--- config.mk ---
export PLATFORM = ihp-sg13g2
export DESIGN_NAME = roi_max_scanner
export DESIGN_NICKNAME = d
export VERILOG_FILES = /design/src/rtl/roi_pkg.sv /design/src/rtl/roi_max_cmp.sv /design/src/rtl/roi_max_scanner.sv
export SDC_FILE = /design/constraint.sdc
export NUM_CORES = 1
export LEC_CHECK = 0
export ABC_CLOCK_PERIOD_IN_PS = 1830
export BUFFER_PORTS_ARGS = -buffer_cell sg13g2_buf_4
export CORE_MARGIN = 20
export CORE_UTILIZATION = 53
export CTS_BUF_LIST = sg13g2_buf_16
export CTS_CLUSTER_DIAMETER = 100
export CTS_CLUSTER_SIZE = 8
export DETAILED_ROUTE_END_ITERATION = 10
export GPL_ROUTABILITY_DRIVEN = 0
export PLACE_DENSITY = 0.8
export SYNTH_ARGS = -nofsm -noshare
export SYNTH_HDL_FRONTEND = slang
export SYNTH_SLANG_ARGS = --single-unit
--- constraint.sdc ---
create_clock -name clk -period 1.83 [get_ports clk]
set_clock_uncertainty 0.2 [all_clocks]
set_input_delay 0.366 -clock clk [delete_from_list [all_inputs] [get_ports clk]]
set_output_delay 0.366 -clock clk [all_outputs]
set_load 0.03 [all_outputs]
--- src/rtl/roi_pkg.sv ---
// Shared definitions for the ROI maximum scanner: FSM state encoding and default sizing.
package roi_pkg;

    typedef enum logic [1:0] {
        IDLE = 2'd0,
        SCAN = 2'd1,
        HOLD = 2'd2
    } state_t;

    localparam int unsigned N_CH_DEF = 8;
    localparam int unsigned W_DEF    = 8;

endpackage

--- src/rtl/roi_max_cmp.sv ---
// Strict compare-and-select of (energy, index) pairs; ties keep the current (earlier) entry.
module roi_max_cmp #(
    parameter int unsigned W  = 8,
    parameter int unsigned IW = 3
) (
    input  logic [W-1:0]  cur_e,
    input  logic [IW-1:0] cur_idx,
    input  logic [W-1:0]  new_e,
    input  logic [IW-1:0] new_idx,
    output logic [W-1:0]  sel_e,
    output logic [IW-1:0] sel_idx
);

    logic take;

    assign take    = new_e > cur_e;
    assign sel_e   = take ? new_e   : cur_e;
    assign sel_idx = take ? new_idx : cur_idx;

endmodule

--- src/rtl/roi_max_scanner.sv ---
// Scans a frame of per-channel energies and reports the peak channel, its energy,
// a threshold hit flag, the sample count and a truncation error, with a valid/ready result.
module roi_max_scanner
    import roi_pkg::*;
#(
    parameter  int unsigned N_CH = N_CH_DEF,
    parameter  int unsigned W    = W_DEF,
    localparam int unsigned IW   = (N_CH > 2) ? $clog2(N_CH) : 1
) (
    input  logic          clk,
    input  logic          rst,
    input  logic          in_valid,
    output logic          in_ready,
    input  logic [W-1:0]  in_e,
    input  logic          in_last,
    input  logic [W-1:0]  thresh,
    output logic          out_valid,
    input  logic          out_ready,
    output logic [IW-1:0] out_roi,
    output logic [W-1:0]  out_emax,
    output logic          out_hit,
    output logic [IW:0]   out_nch,
    output logic          out_err
);

    state_t        state;
    state_t        state_nxt;
    logic [IW:0]   count;
    logic [IW:0]   count_inc;
    logic [W-1:0]  max_e;
    logic [IW-1:0] roi;
    logic [W-1:0]  thr;
    logic          err;
    logic          accept;
    logic          at_limit;
    logic [W-1:0]  sel_e;
    logic [IW-1:0] sel_idx;

    assign accept    = in_valid && in_ready;
    assign count_inc = count + 1'b1;
    assign at_limit  = (count_inc == (IW+1)'(N_CH));

    // In SCAN the count never exceeds N_CH-1, so its low IW bits are the arriving index
    roi_max_cmp #(
        .W  (W),
        .IW (IW)
    ) u_cmp (
        .cur_e   (max_e),
        .cur_idx (roi),
        .new_e   (in_e),
        .new_idx (count[IW-1:0]),
        .sel_e   (sel_e),
        .sel_idx (sel_idx)
    );

    always_ff @(posedge clk or posedge rst) begin
        if (rst) begin
            state <= IDLE;
        end else begin
            state <= state_nxt;
        end
    end

    always_comb begin
        state_nxt = state;
        case (state)
            IDLE: if (accept) state_nxt = in_last ? HOLD : SCAN;
            SCAN: if (accept && (in_last || at_limit)) state_nxt = HOLD;
            HOLD: if (out_ready) state_nxt = IDLE;
            default: state_nxt = IDLE;
        endcase
    end

    always_comb begin
        in_ready  = (state != HOLD);
        out_valid = (state == HOLD);
    end

    always_ff @(posedge clk or posedge rst) begin
        if (rst) begin
            count <= '0;
            max_e <= '0;
            roi   <= '0;
            thr   <= '0;
            err   <= 1'b0;
        end else if (accept) begin
            if (state == IDLE) begin
                count <= (IW+1)'(1);
                max_e <= in_e;
                roi   <= '0;
                thr   <= thresh;
                err   <= 1'b0;
            end else begin
                count <= count_inc;
                max_e <= sel_e;
                roi   <= sel_idx;
                err   <= !in_last && at_limit;
            end
        end
    end

    assign out_roi  = roi;
    assign out_emax = max_e;
    assign out_hit  = (max_e > thr);
    assign out_nch  = count;
    assign out_err  = err;

endmodule

## Word level (Yosys, flattened, before mapping)

Index checks and enable logic that the tools add are counted.

| operators by class | value |
|---|---|
| magnitude comparators | 2 |
| eq/ne operators | 7 |
| add/subtract/negate cells | 1 |
| reductions and logical operators | 10 |
| mux-type cells | 11 |

Operators by type and width:

| cell | count |
|---|---|
| greater-than comparator 8 bit | 2 |
| two-way mux 8 bit | 2 |
| two-way mux 2 bit | 4 |
| two-way mux 3 bit | 2 |
| inequality test 2 bit, second input constant | 3 |
| case mux 2 bit (3 select lines) | 1 |
| adder 4 x 1 -> 4 bit, second input constant | 1 |
| == test 4 bit, second input constant | 1 |
| two-way mux 4 bit | 1 |
| AND reduction 2 bit | 2 |
| logical AND 1 bit | 3 |
| AND reduction 3 bit | 1 |
| == test 2 x 1 -> 1 bit, second input constant | 1 |
| == test 2 bit, second input constant | 1 |
| logical NOT 2 bit | 1 |
| inequality test 2 x 1 -> 1 bit, second input constant | 1 |
| nonzero test 2 bit | 1 |
| logical NOT 1 bit | 1 |
| logical OR 1 bit | 1 |
| two-way mux 1 bit | 1 |

| storage, ports and cells | value |
|---|---|
| output and inout port bits | 19 |
| word-level logic and storage cells | 37 |
| bits of input ports | 21 |
| register bits | 26 |

## Longest topological paths before layout

Gate-level depths: netlist (run 1).

| logic depth | value |
|---|---|
| depth after elaboration | 6 |
| gate-level depth with buffers | 7 |
| depth with buffers taken out | 6 |

## By module

From an unflattened synthesis (run 1), not the netlist that was laid out.

| second synthesis, totals | value |
|---|---|
| cell total of the unflattened synthesis | 190 |
| area, all modules | 2976.5 sq um |

By module, submodules not included:

| module | cells an instance | instances | seq. area each (sq um) | area an instance (sq um) |
|---|---|---|---|---|
| roi_max_scanner | 142 | 1 | 1273.7 | 2401.4 |
| roi_max_cmp | 48 | 1 | 0.0 | 575.1 |

## Worst setup path before layout (run 1)

Ideal clock, no wire load.

| path | value |
|---|---|
| path type | register to output |
| start point | register max_e[0] (netlist: out_emax[0]) |
| end point | output port out_hit |
| cell stages (with the launch flop) | 7 |
| buffers on the path | 0 |
| data required time | 1264 ps |
| slack | 197 ps |
| data arrival time | 1067 ps |
| path through | dfrbpq_1 nand2b_1 a221oi_1 o21ai_1 a21o_1 a221oi_1 or3_1 |

| on the way | value |
|---|---|
| longest elaborated chain between the ends | 1 |

Ends and longest elaborated chain:

| item | RTL line | source |
|---|---|---|
| from (decl) | roi_max_scanner.sv:30 | `logic [W-1:0] max_e;` |
| from (signal assigned) | roi_max_scanner.sv:89 | `max_e <= in_e;` |
| from (signal assigned) | roi_max_scanner.sv:95 | `max_e <= sel_e;` |
| greater-than comparator 8 bit | roi_max_scanner.sv:104 | `assign out_hit = (max_e > thr);` |
| to (decl) | roi_max_scanner.sv:21 | `output logic out_hit,` |

No other way between the ends.

## Worst setup path after layout (run 1)

| path | value |
|---|---|
| start point | register thr[1] |
| end point | output port out_hit |

| on the way | value |
|---|---|
| longest elaborated chain between the ends | 1 |

Ends and longest elaborated chain:

| item | RTL line | source |
|---|---|---|
| from (decl) | roi_max_scanner.sv:32 | `logic [W-1:0] thr;` |
| from (signal assigned) | roi_max_scanner.sv:91 | `thr <= thresh;` |
| greater-than comparator 8 bit | roi_max_scanner.sv:104 |  |

No other way between the ends.

==> results.txt, run 1 <==
The flow ran to the end, and the final reports show no timing, DRC or antenna violations. The number of slew-limit violations in the final report is 0. The number of hold-repair buffers added at the cts stage came out at 0. For the worst flop-to-flop path, the logic depth is 8.

The number of distinct library cells after synthesis came out at 26. The longest clock path from root to sink contains 2 buffers. In this run the power density over the cells is between 600 and 700 nW/um^2. The clock transition time at the flip-flop clock pins of the worst setup and hold paths came out at 20 ps. The number of vias per cell after detailed routing is 6.33. For this block, the routed nets add up to 5590 um of wire.

Clock tree synthesis selected as its root buffer the cell sg13g2_buf_16. In the final layout, flip-flops and latches occupy 1280 um^2. The amount of wire on Metal3 after detailed routing is 2260 um. Global routing used 6.32% of the available tracks. The routed length per placed instance came out at about 27 um.

The completed layout was analyzed and its total power is roughly 0.0024 W. The critical path is of the register to output port type. The starting density of the core came out at between 50% and 60%.

The multi-input combinational cells in the finished layout cover a total of 1190 um^2. The post-synthesis sequential area ratio is between 40% and 50%. The setup slack on the worst flop-to-flop path came out at around 230 ps.

The count of boundary I/O pins is 40. The first-pass GRT wire length is 8410 um. Counting I/O delays and the setup requirement, the final critical path takes about 1800 ps. The number of iterations in the first detailed-routing pass is 4. Along the worst path, the maximum fanout reaches 2. The count of buffers added on input and output ports is 39. Counting tap cells, the placed design contains a total of 191 instances.

The clock latency of the later-clocked register in the worst-skew pair is 130 ps. The normalized max-slew margin came out at 90.7%. In the synthesized netlist the dominant register cell turns out to be sg13g2_dfrbpq_1. The core utilization of the finished layout is 78.9%. The net count after synthesis is around 170. In this run the mean area of a mapped cell was 17.5 um^2. The layout overhead on the synthesized area came out at 36.5%. The number of max-fanout violations in the final report came out at 0. In the synthesized netlist, the cells that appear most often are sg13g2_dfrbpq_1 (26), sg13g2_mux2_1 (18), sg13g2_inv_1 (13), sg13g2_nand2_1 (12).

The worst supply voltage drop on vdd is about 5100 uV. The sum of net half-perimeters after detailed placement is 4080 um. The synthesized netlist cell count came out at roughly 150.

The number of global-route vias before repair came out at approximately 1300. The worst hold path begins at state[1]. The count of warnings emitted by yosys is 1. The highest achievable clock rate is 0.569 GHz. The class of the tightest hold or removal check is register to register. For this block, wires on Metal2 add up to between 2000 and 3000 um. STA puts the critical path data required time at 1260 ps. Max-cap violations in this run came to 0. The number of nets in the final layout is between 200 and 250.

The number of antenna violations at the first check in global routing is 0. The number of failing setup endpoints in the final timing report is 0. The width of the die came out at 110 um. The total clock sinks is 26.

In this run the critical register-to-register path is captured at out_emax[3]. The endpoint arrival time on the critical path came out at 1190 ps. The inserted tap cell count is 0. The total length of routed Metal4 wires is 451 um. The top cell type by area accounts for 49.6% of the synthesized area. The worst hold path terminates at state[0]. The share of post-route cells with drive strength above 1 is 24.3%.

In this run the static leakage power is approximately 90 nW. Along the worst hold path, the cell count comes to 1. The hold violation count in the final report is 0.

Yosys instantiated no cell more often than sg13g2_dfrbpq_1. The initial detailed-routing violation count is 100. The number of buffers added by the clock tree synthesis step is 5. The post-route standard cell area excluding fillers came out at 3510 um^2. The netlist area before placement came out at between 2000 and 3000 um^2. The number of placement rows came out at 17.

The flop and latch count out of synthesis is 26. The worst-margin pin slew came out at roughly 230 ps. TritonCTS built the clock tree. The total core area came out at ~4400 um^2. The remaining global-route overflow came out at 0. The cell area after placement is 3160 um^2. The vertical die dimension is 110 um. In this run the critical register-to-register path is launched from out_emax[2]. The worst setup path is launched from a register. The worst setup path is captured at an output port.

The final period utilization came out at 96.0%. The die covers 12000 um^2. In the post-synthesis netlist, the biggest area contributors are sg13g2_dfrbpq_1 (50%), sg13g2_mux2_1 (13%), sg13g2_nand2b_1 (3.9%), sg13g2_nor2b_1 (3.9%), sg13g2_o21ai_1 (3.5%). The maximum number of pins on one net before global-route repair came out at 9.

The antenna diode count is 0. Summed over all instances, the cell type with the most area after synthesis is sg13g2_dfrbpq_1. Setup repair after global routing could not meet its margin everywhere. In this run the number of H-tree levels came out at 2.

The filler cell count in the final layout is 164. The number of standard cells in the final layout excluding fillers came out at 210. The final route contains ~1300 vias. The total DRC errors in the routed layout is 0.

The post-route antenna net violation count is 0.
[power breakdown]
group          internal (W)  total, W  switching [W]
sequential          0.00100   0.00112       0.000121
combinational      0.000386  0.000752       0.000366
clock              0.000401  0.000564       0.000162
[critical path, stage by stage (launching register included)]
cell	delay [ps]
sg13g2_dfrbpq_2	180
sg13g2_buf_1	80
sg13g2_nor2b_1	70
sg13g2_a221oi_1	130
sg13g2_o21ai_1	100
sg13g2_a21o_1	150
sg13g2_a221oi_1	140
sg13g2_or3_1	120
sg13g2_buf_8	80
[flip-flops by register name (all words and copies together) (netlist names)]
signal,cells
state,2
out_nch,4
out_emax,8
out_roi,3
thr,8
out_err,1
[stage by stage]
| step | hold slack, ps | setup TNS [ps] | setup slack (ps) |
|---|---|---|---|
| final | 106 | 0 | 73.1 |
| after global routing | 118 | -48.8 | -48.8 |
| after CTS | 103 | 0 | 7.38 |
| after detailed placement | 94.9 | 0 | 91.3 |
| after global placement | 76.4 | 0 | 160 |
| after floorplan | 59.8 | 0 | 197 |
[how the worst max path moves through the flow]
stage,cells after the start,start,to
2_1_floorplan,6,out_emax[0],out_hit
3_3_place_gp,7,in_e[7],out_emax[4]
3_5_place_dp,8,in_e[1],out_emax[0]
4_1_cts,7,out_emax[1],out_hit
5_1_grt,8,thr[1],out_hit
6_report,8,thr[1],out_hit
[cells in the final DEF (no fill, tap or decap), types with 2 or more instances in the layout]
master | Yosys | routed
sg13g2_a21o_1 | 3 | 3
sg13g2_a21oi_1 | 4 | 4
sg13g2_a221oi_1 | 5 | 5
sg13g2_a22oi_1 | 4 | 4
sg13g2_buf_1 | 1 | 19
sg13g2_buf_16 | 0 | 5
sg13g2_buf_4 | 1 | 38
sg13g2_dfrbpq_1 | 26 | 21
sg13g2_dfrbpq_2 | 0 | 5
sg13g2_inv_1 | 13 | 15
sg13g2_mux2_1 | 18 | 18
sg13g2_nand2_1 | 12 | 12
sg13g2_nand2b_1 | 11 | 11
sg13g2_nor2_1 | 7 | 7
sg13g2_nor2b_1 | 11 | 11
sg13g2_nor3_1 | 5 | 5
sg13g2_o21ai_1 | 10 | 10
sg13g2_xnor2_1 | 2 | 2
sg13g2_xor2_1 | 5 | 5
[final cells by class]
type,count,share of cell area [%]
sequential,26,36.6
multi-input combinational,105,34.0
timing repair buffer,59,20.6
clock buffer,5,6.47
inverter,13,2.02
clock inverter,2,0.311
[per-layer routing]
metal / GRT usage, % / up-vias / part of all wire, %
Metal4: 0.118 / 0 / 8.1
Metal1: - / 653 / -
Metal3: 9.20 / 71 / 40
Metal5: 0 / - / 0
Metal2: 17.0 / 606 / 51
[cell families (layout without fill, tap and decap cells)]
logic type | Yosys count | after routing | synth area share [%]
buffers and inverters | 16 | 79 | 3.96
AND/OR/NAND/NOR | 54 | 54 | 18.8
flip-flops | 26 | 26 | 49.6
multiplexers | 18 | 18 | 12.7
AO/OA/AOI/OAI | 26 | 26 | 10.9
XOR/XNOR | 7 | 7 | 3.96
[timing repair]
item | CTS | global route
resized for setup | 0 | 6
setup buffers | 0 | 12
endpoints found under the setup margin | 0 | 1
Power figures use the tool's default switching activity.
==> run 2: changes to the inputs <==
Settings changed: ABC_AREA set to 1, CORE_UTILIZATION 53 to 54.
==> results.txt, run 2 <==
The worst slack after detailed placement is 201 ps (was 91.3 ps). The data required time of the critical path came out at 1260 ps (about the same). The final period utilization came to 92.5% (was 96.0%). The dominant combinational cell family by area after synthesis is simple AND/OR/NAND/NOR gates (unchanged). The total DRC errors in the routed layout is 0 (unchanged). The highest achievable clock rate came out at 0.591 GHz (was 0.569 GHz). The Metal2 track demand over resource came out at 18.4% (was 17.0%). The share of post-route cells with drive strength above 1 is 26.6% (was 24.3%). The highest fanout seen on the critical path came out at 6 (was 2). The minimum clock period after layout is 1690 ps (was 1760 ps). The overall routing resource usage is 6.53% (was 6.32%).

The number of max-fanout violations in the final report came out at 0 (unchanged). The type of destination of the critical path is an output port (unchanged). The sequential standard cell area is 1280 um^2 (about the same). The cell area after placement is 3330 um^2 (was 3160 um^2). The detailed-route wire length was 5520 um (was 5590 um). The number of buffers inserted by port buffering came out at 39 (unchanged).

Cells along the critical path: o21ai_1 > nor4_2 > nand3_1 > or2_1 > a21oi_2 > buf_4 (was buf_1 > nor2b_1 > a221oi_1 > o21ai_1 > a21o_1 > a221oi_1 > or3_1 > buf_8). The post-route total power came out at 0.00277 W (was 0.00244 W). The number of nets in the final layout came out at 273 (was 231).

The count of vias placed by the detailed router came out at 1400 (was 1330). RSZ-0062 raised after global routing: no (was yes). The number of antenna violations at the first check in global routing came out at 0 (unchanged). The leakage dissipation was 106 nW (was 92.3 nW). The cell accounting for the most synthesized area was sg13g2_dfrbpq_1 (unchanged). The clock latency of the later-clocked register in the worst-skew pair was 130 ps (about the same). The inserted tap cell count is 0 (unchanged). The routing layer with the top usage in global route was Metal2 (unchanged).

The sum of net half-perimeters after detailed placement is 4400 um (was 4080 um). The clock transition time at the flip-flop clock pins of the worst setup and hold paths was 20 ps (about the same). The net count after synthesis came to 221 (was 168). The number of failing setup endpoints in the final timing report came out at 0 (unchanged).

The number of violations of the max-capacitance limit came out at 0 (unchanged). The number of slew-limit violations in the final report is 0 (unchanged). The flop and latch count out of synthesis was 26 (unchanged). The power per cell area is 770 nW/um^2 (was 696 nW/um^2).

The routed length per placed instance is 21.9 um (was 26.6 um). The synthesized-area fraction occupied by and/or/nand/nor cells is 35.2% (was 18.8%). The vertical die dimension came to 111 um (was 110 um). Leading cell types by total area after synthesis: sg13g2_dfrbpq_1 (46%), sg13g2_nand2_1 (12%), sg13g2_nand3_1 (5.9%), sg13g2_nor2_1 (4.7%), sg13g2_o21ai_1 (3.9%) (was sg13g2_dfrbpq_1 (50%), sg13g2_mux2_1 (13%), sg13g2_nand2b_1 (3.9%), sg13g2_nor2b_1 (3.9%), sg13g2_o21ai_1 (3.5%)). The clock tree from TritonCTS is done (unchanged). The number of global-route vias before repair came to 1419 (was 1285).

The portion of netlist area occupied by mux cells is 2.63% (was 12.7%). The cell at the slowest stage of the critical path was sg13g2_dfrbpq_1 (was sg13g2_dfrbpq_2). The post-route antenna net violation count came to 0 (unchanged). The layout overhead on the synthesized area is 30.4% (was 36.5%).

The number of iterations in the first detailed-routing pass came out at 4 (unchanged). The endpoint arrival time on the critical path was 1130 ps (was 1190 ps). The Metal4 track demand over resource in global routing is 0.352% (was 0.118%). The remaining global-route overflow came to 0 (unchanged). The number of buffers added by the clock tree synthesis step came out at 5 (unchanged). The filler cell count in the final layout came to 219 (was 164). The synthesized netlist cell count is 200 (was 147). The count of warnings emitted by yosys is 1 (unchanged).

The most common cell after layout, fill and taps aside was sg13g2_nand2_1 (was sg13g2_buf_4). The post-synthesis sequential area ratio was 46.2% (was 49.6%). The post-route standard cell area excluding fillers came to 3600 um^2 (was 3510 um^2). The normalized max-slew margin came to 92.3% (was 90.7%). The final setup TNS is 0 ps (unchanged). The mean post-synth cell area is 13.8 um^2 (was 17.5 um^2). The starting density of the core is 57.1% (was 57.8%).

The first-pass GRT wire length is 9010 um (was 8410 um). The number of buffers between clock root and the deepest sink is 2 (unchanged). The library cell used as clock root buffer is sg13g2_buf_16 (unchanged). The width of the die is 111 um (was 110 um).

The depth of the CTS H-tree was 2 (unchanged). Top cells by instance count after synthesis: sg13g2_nand2_1 (47), sg13g2_dfrbpq_1 (26), sg13g2_inv_1 (18), sg13g2_nand3_1 (18), sg13g2_nor2_1 (18) (was sg13g2_dfrbpq_1 (26), sg13g2_mux2_1 (18), sg13g2_inv_1 (13), sg13g2_nand2_1 (12)). The number of vias per cell after detailed routing is 5.56 (was 6.33). The share of the synthesized netlist area taken by xor and xnor gates came out at 0.526% (was 3.96%). The primary flip-flop cell chosen by synthesis mapping is sg13g2_dfrbpq_1 (unchanged). The antenna diode count came to 0 (unchanged). The number of hold-repair buffers added at the cts stage came out at 0 (unchanged). The die area came out at 12400 um^2 (was 12000 um^2). The critical setup path kind was register to output port (unchanged). The class of the tightest hold or removal check was register to register (unchanged). The worst supply voltage drop on vdd came out at 7440 uV (was 5150 uV).

The initial detailed-routing violation count is 102 (was 100). The number of placement rows was 18 (was 17). The post-synthesis compound-gate area fraction was 8.02% (was 10.9%). The total core area is 4830 um^2 (was 4440 um^2). The hold violation count in the final report is 0 (unchanged). The number of distinct library cells after synthesis is 22 (was 26). The multi-input combinational cell area came out at 1300 um^2 (was 1190 um^2). Run status: completed (unchanged). The worst-margin pin slew came out at 192 ps (was 233 ps). The maximum number of pins on one net before global-route repair is 9 (unchanged). Highest-count cells in the layout ignoring fill and taps: sg13g2_nand2_1 (47), sg13g2_buf_4 (39), sg13g2_dfrbpq_1 (25) (was sg13g2_buf_4 (38), sg13g2_dfrbpq_1 (21), sg13g2_buf_1 (19)). The proportion of netlist area held by the largest area contributor is 46.2% (was 49.6%). The post-route worst setup slack came out at 137 ps (was 73.1 ps). The netlist area before placement came out at 2760 um^2 (was 2570 um^2). The dominant cell by count in the synthesized netlist is sg13g2_nand2_1 (was sg13g2_dfrbpq_1). The type of element launching the critical path was a register (unchanged).

The count of boundary I/O pins came out at 40 (unchanged). The Metal3 usage in global routing was 8.76% (was 9.20%). The total clock sinks came to 26 (unchanged). The peak per-stage delay on the critical path is 240 ps (was 180 ps).
## run 2: changes by cell type after synthesis, sizes merged, moves of 5 or more
cell	previous run	this run
nand2	12	54
nor2	7	23
mux2	18	4
nand2b	11	6
a221oi	5	0
inv	13	25
a21oi	4	10
nand3	1	18
## run 2: critical path, delay by kind of cell, from the launching register on
family                 cells  cell delay [ps]
flip-flops                 1              240
buffers and inverters      1              120
AND/OR/NAND/NOR            3              450
AO/OA/AOI/OAI              2              180
## run 2: final timing paths
path	from	to	slack, ps	cells past startpoint
min in group asynchronous	rst	out_roi[1]	360	2
worst min-delay path	state[1]	state[0]	80	1
worst min register to register	state[1]	state[0]	80	1
worst max-delay path	out_emax[5]	out_hit	140	6
max in group asynchronous	rst	thr[2]	810	3
worst max register to register	out_emax[1]	out_emax[6]	400	11
## run 2: per-stage QoR
step	instances	hold WS (ps)	util, %
floorplan	200	51.1	-
global placement	244	69.6	68.8
detailed placement	244	73.6	68.8
CTS	251	81.0	73.7
global route	252	95.7	74.4
finish	252	77.8	74.4
## run 2: metal layers
metal	vias up	share of wire [%]	wire, um
Metal3	38	40	2200
Metal5	-	0	0
Metal4	0	4.2	232
Metal1	759	-	-
Metal2	603	56	3090
## run 2: logic make-up after synthesis
logic type	after synthesis
DFF	26
buffers and inverters	28
muxes	4
and+or+nand+nor	117
AOI/OAI and AO/OA	24
xor gates and xnor gates	1
## run 2: final cells by class
cell class | count | share of cell area [%]
Clock inverter | 2 | 0.303
Inverter | 25 | 4.14
Multi-Input combinational cell | 146 | 36.2
Timing Repair Buffer | 48 | 17.6
Clock buffer | 5 | 6.31
Sequential cell | 26 | 35.5
## run 2: what timing repair did
item	in CTS	in global routing
gates resized for setup	0	4
setup buffers	0	1
setup endpoints to repair	0	1
## run 2: power by group
part           internal [W]  switching (W)  total [W]
sequential          0.00107       0.000137    0.00120
combinational      0.000427       0.000570   0.000997
clock              0.000401       0.000164   0.000566
total               0.00190       0.000872    0.00277
==> run 3: changes to the inputs <==
Settings changed: ABC_CLOCK_PERIOD_IN_PS 1830 to 1500, CORE_UTILIZATION 54 to 49, PLACE_DENSITY 0.8 to 0.76, SLEW_MARGIN set to 20.
Clock period 1.83 ns to 1.5 ns, I/O delays scaled along.
==> results.txt, run 3 (synthesis results as in run 2) <==
Run status: finished, violations left (was completed). The final reports fail on negative setup slack. The number of placement rows is 19 (was 18).

The clock latency of the later-clocked register in the worst-skew pair came out at 130 ps (about the same). The normalized max-slew margin is 91.0% (was 92.3%). The data required time of the critical path is 1000 ps (was 1260 ps). The type of element launching the critical path is a register (unchanged). Cells along the critical path: nor2_1 > nor4_2 > nand3_1 > or2_1 > a21oi_2 > buf_8 (was o21ai_1 > nor4_2 > nand3_1 > or2_1 > a21oi_2 > buf_4). The worst-margin pin slew is 225 ps (was 192 ps).

RSZ-0062 raised after global routing: yes (was no). The number of buffer and inverter stages on the critical path came out at 1 (unchanged). The number of antenna violations at the first check in global routing is 0 (unchanged). The number of iterations in the first detailed-routing pass is 4 (unchanged).

The sum of net half-perimeters after detailed placement came out at 4050 um (was 4400 um). The antenna diode count is 0 (unchanged). The number of failing setup endpoints in the final timing report was 1 (was 0). The total clock sinks came out at 26 (unchanged). The clock transition time at the flip-flop clock pins of the worst setup and hold paths came to 20 ps (about the same).

The worst hold path startpoint is state[1] (unchanged). The worst supply voltage drop on vdd is 11000 uV (was 7440 uV). The final period utilization came out at 101%. The hold violation count in the final report came out at 0 (unchanged). The routed length per placed instance came out at 19.3 um (was 21.9 um). The cell at the slowest stage of the critical path was sg13g2_dfrbpq_1 (unchanged). The gate family responsible for the most delay along the worst path is simple AND/OR/NAND/NOR gates (unchanged).

The library cell used as clock root buffer is sg13g2_buf_16 (unchanged). The number of vias per cell after detailed routing is 5.28 (was 5.56). The number of hold-repair buffers added at the cts stage came out at 0 (unchanged). The type of destination of the critical path is an output port (unchanged). The final setup TNS was -7.71 ps (was 0 ps). The number of buffers inserted by port buffering came out at 39 (unchanged). Highest-count cells in the layout ignoring fill and taps: sg13g2_nand2_1 (46), sg13g2_buf_4 (38), sg13g2_dfrbpq_1 (25) (was sg13g2_nand2_1 (47), sg13g2_buf_4 (39), sg13g2_dfrbpq_1 (25)).

The worst flop-to-flop path startpoint was out_emax[7] (was out_emax[1]). The endpoint of the worst-slack reg-to-reg timing path is out_emax[4] (was out_emax[6]). The highest fanout seen on the critical path was 3 (was 6). The number of cells traversed by the worst hold path came out at 1 (unchanged). The starting density of the core came out at 51.6% (was 57.1%). The number of buffers between clock root and the deepest sink is 2 (unchanged). The depth of the CTS H-tree is 2 (unchanged).

The maximum number of pins on one net before global-route repair is 9 (unchanged). The number of standard cells in the final layout excluding fillers came out at 258 (was 252). The total DRC errors in the routed layout is 0 (unchanged). The peak per-stage delay on the critical path was 200 ps (was 240 ps).

The share of post-route cells with drive strength above 1 is 27.1% (was 26.6%). The total core area is 5340 um^2 (was 4830 um^2). The inserted tap cell count came out at 0 (unchanged). Derived from the worst setup path, the maximum achievable clock frequency is between 0.6 and 0.7 GHz. The class of the tightest hold or removal check is register to register (unchanged).

The clock tree from TritonCTS is done (unchanged). The layout overhead on the synthesized area came out at 32.6% (was 30.4%). The endpoint arrival time on the critical path is 1010 ps (was 1130 ps). The smallest hold slack came to 77.2 ps (was 77.8 ps). The post-route worst setup slack came out at -7.71 ps (was 137 ps). The initial detailed-routing violation count came to 50 (was 102).

The overall routing resource usage was 5.65% (was 6.53%). The core utilization of the finished layout came out at 68.4% (was 74.4%). The setup slack on the worst flop-to-flop path is 80 ps (was 400 ps).

The post-route total power is 0.00340 W (was 0.00277 W). The leakage dissipation is 133 nW (was 106 nW). The number of violations of the max-capacitance limit is 0 (unchanged). The minimum clock period after layout came out at 1510 ps. The first-pass GRT wire length came out at 8310 um (was 9010 um). The vertical die dimension is 115 um (was 111 um). The post-route antenna net violation count came out at 0 (unchanged). The width of the die was 115 um (was 111 um). The number of buffers added by the clock tree synthesis step is 5 (unchanged). The cell count after placement is 250 (was 244). The number of max-fanout violations in the final report is 0 (unchanged). The number of global-route vias before repair was 1443 (was 1419).

The number of slew-limit violations in the final report is 0 (unchanged). The depth of the most critical reg-to-reg path is 10 (was 11). The critical setup path kind was register to output port (unchanged). The count of boundary I/O pins is 40 (unchanged). The detailed-route wire length came out at 4980 um (was 5520 um).

The most common cell after layout, fill and taps aside is sg13g2_nand2_1 (unchanged). The count of vias placed by the detailed router came out at 1361 (was 1400). The capture endpoint of the worst hold path is state[0] (unchanged).

The power per cell area is 930 nW/um^2 (was 770 nW/um^2). The number of nets in the final layout came out at 279 (was 273). The die area came out at 13200 um^2 (was 12400 um^2). The remaining global-route overflow is 0 (unchanged).
run 3: changes by cell type in the layout (fill, tap and decap cells not counted), sizes merged:
cell  before  now
buf       53   59
run 3: worst max path at each step:
stage / end / slack [ps] / startpoint / depth (start not counted)
final: out_hit / -8 / out_emax[7] / 6
after global placement: out_hit / 50 / thr[7] / 8
after global routing: out_hit / -120 / thr[7] / 8
after detailed placement: out_hit / 10 / thr[7] / 8
after floorplan: out_hit / 4 / out_emax[7] / 5
after CTS: out_hit / -20 / thr[7] / 8
run 3: power breakdown:
part	internal [W]	switching (W)
Clock	0.000489	0.000197
Sequential	0.00130	0.000143
Combinational	0.000565	0.000704
run 3: through the flow:
step	worst slack (ps)	instance area, um^2
3_5_place_dp	13.9	3370
6_report	-7.71	3660
4_1_cts	-23.4	3650
3_3_place_gp	49.7	3370
2_1_floorplan	3.90	2760
5_1_grt	-124	3660
run 3: repair_timing:
item                                    4_1_cts  5_1_grt
endpoints found under the hold margin         0        0
setup buffers                                 0        1
gates resized for setup                       7        0
endpoints found under the setup margin        1       11
run 3: area by class of cell:
cell class,instances,area (um^2)
sequential,26,1280
timing repair buffer,54,686
clock inverter,2,10.9
fill,267,1690
inverter,25,151
multi-input combinational,146,1310
clock buffer,5,227
run 3: worst register-to-register path: stages (launching register included):
cell	delay (ps)
sg13g2_dfrbpq_1	190
sg13g2_buf_1	120
sg13g2_o21ai_1	170
sg13g2_nor2_1	90
sg13g2_nand2_1	60
sg13g2_nor2_2	40
sg13g2_nor2_2	90
sg13g2_nand2_2	120
sg13g2_buf_2	130
sg13g2_nand3_1	50
sg13g2_nand2_1	50
run 3: per-layer routing:
metal | track usage, % | routed length, um
Metal5 | 0 | 0
Metal2 | 14.4 | 2750
Metal3 | 8.91 | 2190
Metal4 | 0 | 35
